File: src/rtl/fifo_thresh_if.sv
// fifo_thresh_if
// Bundles the enqueue/dequeue handshake and the status outputs of fifo_thresh.
//   master : producer/consumer side, drives enqueue, dequeue, flush and back,
//            and observes front, occupied and all status flags.
//   slave  : the FIFO itself.
// SIZE and DATA_WIDTH must match the parameters of the attached fifo_thresh.
interface fifo_thresh_if #(
  parameter int SIZE       = 16,
  parameter int DATA_WIDTH = 32
);
  localparam int CW = $clog2(SIZE) + 1;

  logic                  enqueue;
  logic                  dequeue;
  logic                  flush;
  logic [DATA_WIDTH-1:0] back;
  logic [DATA_WIDTH-1:0] front;
  logic [CW-1:0]         occupied;
  logic                  full;
  logic                  empty;
  logic                  almostFull;
  logic                  almostEmpty;
  logic                  overflow;
  logic                  underflow;

  modport master (
    output enqueue, dequeue, flush, back,
    input  front, occupied, full, empty, almostFull, almostEmpty, overflow, underflow
  );

  modport slave (
    input  enqueue, dequeue, flush, back,
    output front, occupied, full, empty, almostFull, almostEmpty, overflow, underflow
  );
endinterface

File: src/rtl/fifo_thresh.sv
// fifo_thresh
// Synchronous FIFO with occupancy count, almost-full/almost-empty thresholds,
// sticky overflow/underflow flags and a synchronous flush.
// Ports:
//   clk  : rising-edge clock
//   rst  : synchronous active-high reset (same effect as flush, top priority)
//   bus  : fifo_thresh_if.slave carrying enqueue/dequeue/flush/back in and
//          front/occupied/full/empty/almostFull/almostEmpty/overflow/underflow out
// Storage is a dual-port RAM with a registered read port. The read address
// looks one entry ahead on a dequeue so front has no extra latency, and a
// bypass register covers the case where the slot being read is written in
// the same cycle (the RAM returns the old contents in that case).
module fifo_thresh #(
  parameter int SIZE       = 16,
  parameter int DATA_WIDTH = 32,
  parameter int AF_THRESH  = SIZE - 2,
  parameter int AE_THRESH  = 2
) (
  input  logic              clk,
  input  logic              rst,
  fifo_thresh_if.slave      bus
);
  localparam int PW = $clog2(SIZE);
  localparam int CW = PW + 1;

  logic [DATA_WIDTH-1:0] mem [SIZE];
  logic [DATA_WIDTH-1:0] ram_q;
  logic [DATA_WIDTH-1:0] bypass_data;
  logic                  bypass_valid;
  logic [PW-1:0]         back_ptr;
  logic [PW-1:0]         front_ptr;
  logic [PW-1:0]         rd_addr;
  logic [CW-1:0]         occ;
  logic                  ovf;
  logic                  unf;
  logic                  is_full;
  logic                  is_empty;
  logic                  commit_enq;
  logic                  commit_deq;
  logic                  bypass_hit;

  // Pointers wrap by explicit compare so SIZE need not be a power of two.
  function automatic logic [PW-1:0] wrap_inc(input logic [PW-1:0] p);
    return (p == PW'(SIZE - 1)) ? '0 : p + 1'b1;
  endfunction

  assign is_full    = (occ == CW'(SIZE));
  assign is_empty   = (occ == '0);
  assign commit_enq = bus.enqueue & ~is_full  & ~bus.flush;
  assign commit_deq = bus.dequeue & ~is_empty & ~bus.flush;
  assign rd_addr    = commit_deq ? wrap_inc(front_ptr) : front_ptr;
  assign bypass_hit = commit_enq & (back_ptr == rd_addr);

  // RAM: write on committed enqueue, registered read of the look-ahead head.
  always_ff @(posedge clk) begin
    if (commit_enq) begin
      mem[back_ptr] <= bus.back;
    end
    ram_q <= mem[rd_addr];
  end

  // Pointer, occupancy, bypass and sticky-flag state.
  always_ff @(posedge clk) begin
    if (rst || bus.flush) begin
      back_ptr     <= '0;
      front_ptr    <= '0;
      occ          <= '0;
      bypass_valid <= 1'b0;
      bypass_data  <= '0;
      ovf          <= 1'b0;
      unf          <= 1'b0;
    end else begin
      if (commit_enq) begin
        back_ptr <= wrap_inc(back_ptr);
      end
      if (commit_deq) begin
        front_ptr <= rd_addr;
      end
      case ({commit_enq, commit_deq})
        2'b10:   occ <= occ + 1'b1;
        2'b01:   occ <= occ - 1'b1;
        default: occ <= occ;
      endcase
      // Re-evaluated every cycle: once the RAM has caught up the bypass drops.
      bypass_valid <= bypass_hit;
      if (bypass_hit) begin
        bypass_data <= bus.back;
      end
      if (bus.enqueue && is_full) begin
        ovf <= 1'b1;
      end
      if (bus.dequeue && is_empty) begin
        unf <= 1'b1;
      end
    end
  end

  assign bus.front       = is_empty ? '0 : (bypass_valid ? bypass_data : ram_q);
  assign bus.occupied    = occ;
  assign bus.full        = is_full;
  assign bus.empty       = is_empty;
  assign bus.almostFull  = (occ >= CW'(AF_THRESH));
  assign bus.almostEmpty = (occ <= CW'(AE_THRESH));
  assign bus.overflow    = ovf;
  assign bus.underflow   = unf;
endmodule

File: src/flat_wrapper.sv
// flat-port wrapper written by rule: the top's interface ports become plain ports
module fifo_thresh_flat 
#(
  parameter int SIZE       = 16,
  parameter int DATA_WIDTH = 32,
  parameter int AF_THRESH  = SIZE - 2,
  parameter int AE_THRESH  = 2
)
  (clk, rst, bus_enqueue, bus_dequeue, bus_flush, bus_back, bus_front, bus_occupied, bus_full, bus_empty, bus_almostFull, bus_almostEmpty, bus_overflow, bus_underflow);
  fifo_thresh_if #(.SIZE(SIZE), .DATA_WIDTH(DATA_WIDTH)) bus_i ();
  input  logic clk;
  input  logic rst;
  input wire logic [$bits(bus_i.enqueue)-1:0] bus_enqueue;
  input wire logic [$bits(bus_i.dequeue)-1:0] bus_dequeue;
  input wire logic [$bits(bus_i.flush)-1:0] bus_flush;
  input wire logic [$bits(bus_i.back)-1:0] bus_back;
  output wire logic [$bits(bus_i.front)-1:0] bus_front;
  output wire logic [$bits(bus_i.occupied)-1:0] bus_occupied;
  output wire logic [$bits(bus_i.full)-1:0] bus_full;
  output wire logic [$bits(bus_i.empty)-1:0] bus_empty;
  output wire logic [$bits(bus_i.almostFull)-1:0] bus_almostFull;
  output wire logic [$bits(bus_i.almostEmpty)-1:0] bus_almostEmpty;
  output wire logic [$bits(bus_i.overflow)-1:0] bus_overflow;
  output wire logic [$bits(bus_i.underflow)-1:0] bus_underflow;
  assign bus_i.enqueue = bus_enqueue;
  assign bus_i.dequeue = bus_dequeue;
  assign bus_i.flush = bus_flush;
  assign bus_i.back = bus_back;
  assign bus_front = bus_i.front;
  assign bus_occupied = bus_i.occupied;
  assign bus_full = bus_i.full;
  assign bus_empty = bus_i.empty;
  assign bus_almostFull = bus_i.almostFull;
  assign bus_almostEmpty = bus_i.almostEmpty;
  assign bus_overflow = bus_i.overflow;
  assign bus_underflow = bus_i.underflow;
  fifo_thresh #(.SIZE(SIZE), .DATA_WIDTH(DATA_WIDTH), .AF_THRESH(AF_THRESH), .AE_THRESH(AE_THRESH)) u_core (.clk(clk), .rst(rst), .bus(bus_i));
endmodule
File: config.mk
export PLATFORM = ihp-sg13g2
export DESIGN_NAME = fifo_thresh_flat
export DESIGN_NICKNAME = d
export VERILOG_FILES = /design/src/rtl/fifo_thresh_if.sv /design/src/rtl/fifo_thresh.sv /design/src/flat_wrapper.sv
export SDC_FILE = /design/constraint.sdc
export NUM_CORES = 1
export LEC_CHECK = 0
export ABC_AREA = 1
export BUFFER_PORTS_ARGS = -buffer_cell sg13g2_buf_2
export CORE_MARGIN = 22
export CORE_UTILIZATION = 45
export DETAILED_ROUTE_END_ITERATION = 12
export GPL_ROUTABILITY_DRIVEN = 1
export GPL_TIMING_DRIVEN = 0
export PLACE_DENSITY = 0.62
export SLEW_MARGIN = 10
export SYNTH_ARGS = -nofsm -noshare
export SYNTH_HDL_FRONTEND = slang
export SYNTH_SLANG_ARGS = --single-unit
File: constraint.sdc
create_clock -name clk -period 1.8 [get_ports clk]
set_input_delay 0.36 -clock clk [delete_from_list [all_inputs] [get_ports clk]]
set_output_delay 0.36 -clock clk [all_outputs]
set_load 0.02 [all_outputs]
; Yosys cells after proc, flatten, opt, wreduce, memory -nomap -nowiden
; Memory sizes are Yosys's and may differ from the RTL's. A register that Yosys moved wholly into a read port is not among the register bits.
; Index checks and enable logic that the tools add are counted.
[word_totals]
ramBits = 512
elab_cells = 41
n_memories = 1
regBits = 48
output_inout_bits = 43
inputBits = 37
[mem_list]
columns = memory, depth, word_bits, rd, rd_clocked_by_memory_dff, wr, line
row1 = u_core.mem, 16, 32, 1, 1, 1, fifo_thresh.sv:26  ; logic [DATA_WIDTH-1:0] mem [SIZE];
[classes]
eq_ne = 6
n_lt_le_gt_ge = 2
reduce_logical = 5
muxes = 8
addsub = 4
bitwise = 8
[op_table]
columns = cell, n
row1 = 32-bit two-way mux, 2
row2 = 4-bit two-way mux, 3
row3 = 5-bit one-hot mux with 2 select lines, 1
row4 = 4-bit by 1-bit adder with 4-bit output (second input constant), 2
row5 = 4-bit == test (second input constant), 2
row6 = 5-bit by 1-bit adder with 5-bit output (second input constant), 1
row7 = 1-bit AND, 5
row8 = 5-bit == test (second input constant), 1
row9 = 5-bit by 4-bit greater-or-equal comparator with 1-bit output (second input constant), 1
row10 = 5-bit by 2-bit <= comparator with 1-bit output (second input constant), 1
row11 = 5-bit logical NOT, 1
row12 = 5-bit by 1-bit subtractor with 5-bit output (second input constant), 1
row13 = 4-bit == test, 1
row14 = 1-bit NOT, 3
row15 = 2-bit by 1-bit == test with 1-bit output (second input constant), 1
row16 = 2-bit == test (second input constant), 1
row17 = 1-bit logical AND, 2
row18 = 1-bit two-way mux, 2
row19 = 2-bit nonzero test, 1
row20 = 1-bit logical OR, 1

; Depth between registers and ports, before layout
; Gate-level depths: netlist of the first run.
[logic_depth]
depth_word = 7
depth_mapped = 20
depth_no_buf = 14

; Least setup slack after synthesis of the first run
; Ideal clock, no wire load.
[synth_timing]
kind = register to register
from = reg u_core.occ[2] (netlist: u_core.bus.occupied[2])
to = reg u_core.bypass_data[10]
path_stages_with_launch = 19
path_buffers = 8
arrival_time_ns = 1.673
required_time_ns = 1.681
setup_time_ns = 0.119
synth_period_minus_slack_ns = 1.793
slack_ns = 0.007
path_cell_list = dfrbpq_1 -> buf_8 -> nor2_2 -> nand3_1 -> buf_2 -> nand3_1 -> buf_2 -> nor2b_2 -> nand3_1 -> buf_8 -> xor2_1 -> buf_8 -> xnor2_1 -> buf_4 -> and2_1 -> buf_8 -> buf_16 -> nor2_2 -> nor2_2
[synth_via]
elab_chain_cells = 7
elab_cells_between_ends = 11
cone_classes = 2 x eq/ne / 1 x mux / 7 x bitwise / 1 x reduce/logical
[synth_lines]
columns = element, line
row1 = from (decl), fifo_thresh.sv:33  ; logic [CW-1:0] occ;
row2 = from (signal assigned), fifo_thresh.sv:80  ; 2'b10: occ <= occ + 1'b1;
row3 = from (signal assigned), fifo_thresh.sv:81  ; 2'b01: occ <= occ - 1'b1;
row4 = 5-bit logical NOT, fifo_thresh.sv:48  ; assign is_empty = (occ == '0);
row5 = 1-bit NOT, fifo_thresh.sv:50  ; assign commit_deq = bus.dequeue & ~is_empty & ~bus.flush;
row6 = 1-bit AND (2 in series), fifo_thresh.sv:50
row7 = 4-bit two-way mux, fifo_thresh.sv:51  ; assign rd_addr = commit_deq ? wrap_inc(front_ptr) : front_ptr;
row8 = 4-bit == test, fifo_thresh.sv:52  ; assign bypass_hit = commit_enq & (back_ptr == rd_addr);
row9 = 1-bit AND *, fifo_thresh.sv:52
row10 = to (signal assigned), fifo_thresh.sv:87  ; bypass_data <= bus.back;
row11 = to (decl), fifo_thresh.sv:28  ; logic [DATA_WIDTH-1:0] bypass_data;
; Mark *: on every way between the ends. The rest lies on a longest branch, timed or not.
; A chain may end at the register's enable or synchronous reset.

; Worst setup path in the final report of the first run
[layout_timing]
from = reg u_core.occ[2] (netlist: u_core.bus.occupied[2])
to = reg u_core.bypass_data[17]
; Same word-level chain as after synthesis.

==> metrics.yaml, run 1 <==
max_slew.worst_pin.slew_ns: 0.373
yosysMostFrequentCell: "nand2_1"
worst_ep_arrival_time_ns: 2.25
ys_ff_latch: 592
via_per_inst: 5.88
cp.required_ns: 2.02
fin_crit_ns: 2.03
reg2reg_from: "u_core.bus.occupied[2]"
ant_nets: 0
syn_inst: 3370
worst-path-max-fanout: 6
synth_top_cell_by_area: "dfrbpq_1"
start_util: 0.452
die_area_um2: 151000
area_delta_synth_final_pct: 29.2
fp.dieW_um: 389
leakagePower_nw: 3530
yosys-top-cells-count: "669 x nand2_1, 592 x dfrbpq_1, 548 x nand3_1, 519 x o21ai_1, 261 x nand2b_1"
drive_gt1_frac: 0.170
clock.fmax_mhz: 493
max_stage_delay_ns: 0.19
outcome: "finished with violations"
ios: 80
grt_overflow_total: 0
maxSlewViolCount: 0
n_antenna_cell: 0
utilization: 0.584
dp_slack_ns: -1.09
hold_class: "input pin to register"
wl_um: 145000
worstSkewPairLatency_ns: 0.35
dp.cells: 4338
drv_fanout: 1
drtIter0Drc: 1766
grt_pass1_vias: 26120
multi_input_area_um2: 21100
fin_nets: 4534
htree_levels: 4
die_height_um: 389
ir_drop_mv: 12.2
critPathLaunch: "u_core.bus.occupied[2]"
clock_skew_ns: 0.0166
finalNonFillerCells: 4501
failed_checks: "fanout limit, setup timing"
finalHoldViolations: 0
worstHoldStart: "bus_enqueue"
max-slew-margin-rel: 0.851
final-setup-viol-count: 69
period_share: 1.13
end_kind: "register"
ys.flop_type: "dfrbpq_1"
tapCellCount: 0
cp_top_family: "buffers and inverters"
fp-row-count: 91
power.density_nw_per_um2: 475
startpoint_type: "register"
cts_made_buffers: 91
drtPass1Iterations: 5
clockRootBuffer: "buf_16"
grt_pass1_wl_um: 206000
clockBufferDepth: 3
via_count: 26478
synth.distinct_cells: 26
cts.sinks: 592
yosys-top-cells-area: "dfrbpq_1 54%, nand3_1 9.3%, nand2_1 9.1%"
setup_ws_ns: -0.229
antenna_found_initial: 0
netlist_area_um2: 53600
core_area_um2: 119000
numPortBuffers: 79
gr-usage-all-layers: 0.122
crit_chain: "nor2_2 > nand3_1 > nand3_1 > buf_2 > nor2b_2 > nand3_1 > buf_8 > buf_1 > xor2_1 > buf_8 > xnor2_1 > buf_4 > and2_1 > buf_8 > buf_16 > buf_1 > nor2_2 > nor2_2"
rsz0062_at_grt: "true"
path_clk_slew_ns: 0.02
avgSynthCellArea_um2: 15.9
avgRoutedWirePerCell_um: 32.3
hpwl_um: 117000
ys_warn_count: 1
slowest_stage: "dfrbpq_2"
nFillCells: 6330
path_buf_inv: 8
netlist.area_leader.share: 0.541
grt_max_degree: 17
tritoncts: "done"
yosysSeqAreaShare: 0.541
maxCapViolations: 0
regArea_um2: 29000
drc: 0
crit_type: "register to register"
gp_congestion: 0.502
==> area by class of cell <==
| class | count | area share |
|---|---|---|
| multi-input combinational | 2344 | 0.304 |
| tie | 592 | 0.0620 |
| timing repair buffer | 448 | 0.0857 |
| inverter | 114 | 0.00935 |
| sequential | 592 | 0.419 |
| clock buffer | 97 | 0.0635 |
| buffer | 314 | 0.0563 |
==> tightest hold or removal path: cells and delay by family <==
family,cells,cell delay [ns]
AOI/OAI and AO/OA,1,0.08
buffers and inverters,1,0.06
and+or+nand+nor,1,0.03
==> metal layers <==
metal	vias up	GRT usage	routed length [um]
Metal5	-	0.000511	312
Metal1	13400	-	-
Metal2	12187	0.294	73200
Metal4	16	0.00817	8890
Metal3	875	0.194	63000
==> per-stage QoR <==
step / cell area (um^2) / power, mW / hold slack (ns) / setup TNS [ns]
final: 69300 / 32.9 / 0.228 / -12.59
after global routing: 69300 / 33.7 / 0.140 / -73.87
after CTS: 68300 / 32.9 / 0.202 / -11.54
after detailed placement: 60800 / 20.9 / 0.278 / -153.37
after global placement: 58600 / 20.8 / 0.270 / -32.87
after floorplan: 57900 / 20.2 / 0.265 / 0
==> cells by family after synthesis <==
| group | synth area share |
|---|---|
| AO/OA/AOI/OAI | 0.0955 |
| flip-flops | 0.541 |
| AND/OR/NAND/NOR | 0.292 |
| XOR/XNOR | 0.00217 |
| other | 0.000135 |
| buffers and inverters | 0.0689 |
==> where the power goes <==
part,switching [mW],internal (mW),total [mW]
clock network,4.09,7.82,11.9
registers,0.208,18.8,19.0
logic,1.26,0.784,2.04
==> flip-flops by register name (all words and copies together) (netlist names) <==
signal                cells
u_core.mem              512
u_core.bypass_data       32
u_core.ram_q             32
u_core.bus.occupied       5
u_core.back_ptr           4
u_core.front_ptr          4
u_core.bus.overflow       1
u_core.bus.underflow      1
u_core.bypass_valid       1
==> cells in the final DEF, fill, tap and decap left out, drive strengths merged <==
cell type | synthesis | final
and2 | 2 | 2
xor2 | 2 | 2
o21ai | 519 | 519
nand3 | 548 | 548
nor2 | 86 | 86
dfrbpq | 592 | 592
inv | 114 | 114
xnor2 | 6 | 6
a21o | 1 | 1
nor3 | 8 | 8
nand2 | 670 | 670
buf | 319 | 859
a21oi | 44 | 44
tiehi | 1 | 592
nand2b | 261 | 261
nor2b | 4 | 4
nand3b | 193 | 193
==> final timing paths <==
check                                              end  cells past startpoint  slack, ns
worst max-delay path            u_core.bypass_data[17]                     18      -0.23
worst min-delay path               u_core.bus.overflow                      3       0.23
worst max register to register  u_core.bypass_data[17]                     18      -0.23
worst min register to register        u_core.mem[5][3]                      2       0.28
==> repair_timing <==
item	in CTS	in global routing
setup endpoints to repair	590	565
pin swaps	115	57
hold buffers	0	0
resized for setup	529	129
setup buffers	45	26
Note: power is estimated with default switching activity, not from simulation.
==> run 2: changes to the inputs <==
==> constraint.sdc (replaced) <==
create_clock -name clk -period 2.4 [get_ports clk]
set_input_delay 0.48 -clock clk [delete_from_list [all_inputs] [get_ports clk]]
set_output_delay 0.48 -clock clk [all_outputs]
set_load 0.02 [all_outputs]
==> run 2 against run 1 <==
  * Total power fell by 25%
  * Clock-buffer cell count stayed put
  * Utilization shrank 2.7 points
  * Wire length down 1.1%
  * Sequential share of layout area grew 2.0 points
  * Combinational power down 30%
  * Design area down 4.5%
  * Via count shrank 1.5%
  * Global-route usage shrank 0.13 points
  * First-iteration DRC count fell by 2.5%
  * Clock power shrank 25%
  * The flow finishes with violations (fanout limit)
  * Sequential cell count unchanged
==> metrics.yaml, run 2 (same netlist as run 1, synthesis figures left out) <==
outcome: "finished with violations"
failed_checks: "fanout limit"
period_share: 0.965
via_per_inst: 5.87
fin_nets: 4474
drtPass1Iterations: 5
hpwl_um: 117000
clockBufferDepth: 3
end_kind: "register"
avgRoutedWirePerCell_um: 32.4
crit_chain: "buf_8 > nor2_1 > nand3_1 > buf_2 > nand3_1 > buf_2 > nor2b_2 > xor2_1 > buf_2 > buf_4 > buf_2 > buf_2 > nand3_1 > nand3_1 > nand2_1"
tapCellCount: 0
n_antenna_cell: 0
core_area_um2: 119000
numPortBuffers: 79
clkPwrFrac: 0.363
internal_power_mw: 20.5
crit_type: "register to register"
layout_common_cells: "646 x nand2_1, 592 x dfrbpq_1, 592 x tiehi, 548 x nand3_1, 519 x o21ai_1"
htree_levels: 4
switching_share: 0.168
whs_ns: 0.281
fin_crit_ns: 2.32
start_util: 0.452
power.density_nw_per_um2: 372
power_frac_seq: 0.579
grt_pass1_vias: 25876
ant_nets: 0
max_stage_delay_ns: 0.21
grt_pass1_wl_um: 203000
die_height_um: 389
grt_max_degree: 17
maxSlewViolCount: 0
cts_made_buffers: 91
multi_input_area_um2: 21000
cts_hold_buf: 0
nFillCells: 6572
max_slew.worst_pin.slew_ns: 0.388
antenna_found_initial: 0
gr-usage-all-layers: 0.120
leakagePower_nw: 3640
regArea_um2: 29000
fp.dieW_um: 389
top_register: "u_core.mem"
clockRootBuffer: "buf_16"
clock_skew_ns: 0.0190
finalHoldViolations: 0
worst-path-max-fanout: 8
drtIter0Drc: 1721
dp.cells: 4338
worst_ep_arrival_time_ns: 2.51
final-setup-viol-count: 0
wl_um: 144000
drive_gt1_frac: 0.129
rsz0062_at_grt: "true"
switching_power_mw: 4.14
area_delta_synth_final_pct: 23.4
max-slew-margin-rel: 0.845
ir_drop_mv: 9.93
hold_class: "register to register"
cpMostUsedCell: "buf_2"
tritoncts: "done"
gp_congestion: 0.502
drv_fanout: 1
die_area_um2: 151000
layout_commonest_cell: "nand2_1"
grt_overflow_total: 0
slowest_stage: "buf_2"
largest_register_ffs: 512
path_clk_slew_ns: 0.03
clock.fmax_mhz: 432
ios: 80
finalNonFillerCells: 4441
maxCapViolations: 0
comb_power_share: 0.058
reg.largest.list: "u_core.mem (512), u_core.bypass_data (32), u_core.ram_q (32)"
drc: 0
fp-row-count: 91
cp.required_ns: 2.60
via_count: 26070
cts.sinks: 592
worstSkewPairLatency_ns: 0.35
startpoint_type: "register"
run 2: cell count changes in the layout (fill, tap and decap cells not counted), moves of 4 or more:
cell      before  now
buf_16       134  100
buf_8         87   37
dfrbpq_2       5    0
buf_1        220  322
nand2_2       43   24
nand2_1      627  646
dfrbpq_1     587  592
buf_2        286  271
nor2_2        64   60
buf_4        132   69
nor2_1        22   26
run 2: power groups by stage:
stage | Clock (mW) | Sequential [mW] | Combinational (mW)
5_1_grt | 9.32 | 14.3 | 1.60
3_3_place_gp | 0 | 14.3 | 1.28
6_report | 8.94 | 14.2 | 1.43
3_5_place_dp | 0 | 14.3 | 1.36
4_1_cts | 8.96 | 14.2 | 1.38
2_1_floorplan | 0 | 14.3 | 0.887
run 2: metrics by stage:
step	setup TNS [ns]	total power, mW	utilization	cell area [um^2]	setup WS (ns)
2_1_floorplan	0	15.2	-	57900	0.593
3_3_place_gp	-1.15	15.6	0.494	58600	-0.119
3_5_place_dp	-15.54	15.7	0.513	60800	-0.606
4_1_cts	0	24.6	0.552	65500	0.0000411
5_1_grt	-0.0859	25.2	0.558	66100	-0.0412
6_report	0	24.6	0.558	66100	0.0831
run 2: worst paths after layout:
kind	slack [ns]	endpoint	startpoint	cells past startpoint
worst min register to register	0.28	u_core.mem[5][3]	u_core.mem[5][3]	2
worst max-delay path	0.08	u_core.ram_q[31]	u_core.bus.occupied[0]	15
worst max register to register	0.08	u_core.ram_q[31]	u_core.bus.occupied[0]	15
worst min-delay path	0.28	u_core.mem[5][3]	u_core.mem[5][3]	2
run 2: final cells by class:
type                    instances  share of cell area
tie cells                     592              0.0650
repair buffers                383              0.0543
multi-input cells            2344               0.317
flip-flops and latches        592               0.439
plain buffers                 319              0.0487
inverters                     114             0.00955
clock buffers                  97              0.0665
run 2: timing repair:
item                       in CTS  in global routing
setup buffers                   1                  5
pin swaps                       8                 34
resized for setup              97                129
setup endpoints to repair      32                111
run 2: worst max-delay path: cells and delay by family, from the launching register on:
kind                   cells  cell delay [ns]
flip-flops                 1             0.19
XOR/XNOR                   1             0.20
buffers and inverters      7             1.02
AND/OR/NAND/NOR            7             0.73
run 2: metal layers:
layer	global-route usage	wire, um	up-vias
Metal5	0.000511	269	-
Metal4	0.00756	7910	16
Metal3	0.193	63300	769
Metal1	-	-	13245
Metal2	0.290	72300	12040
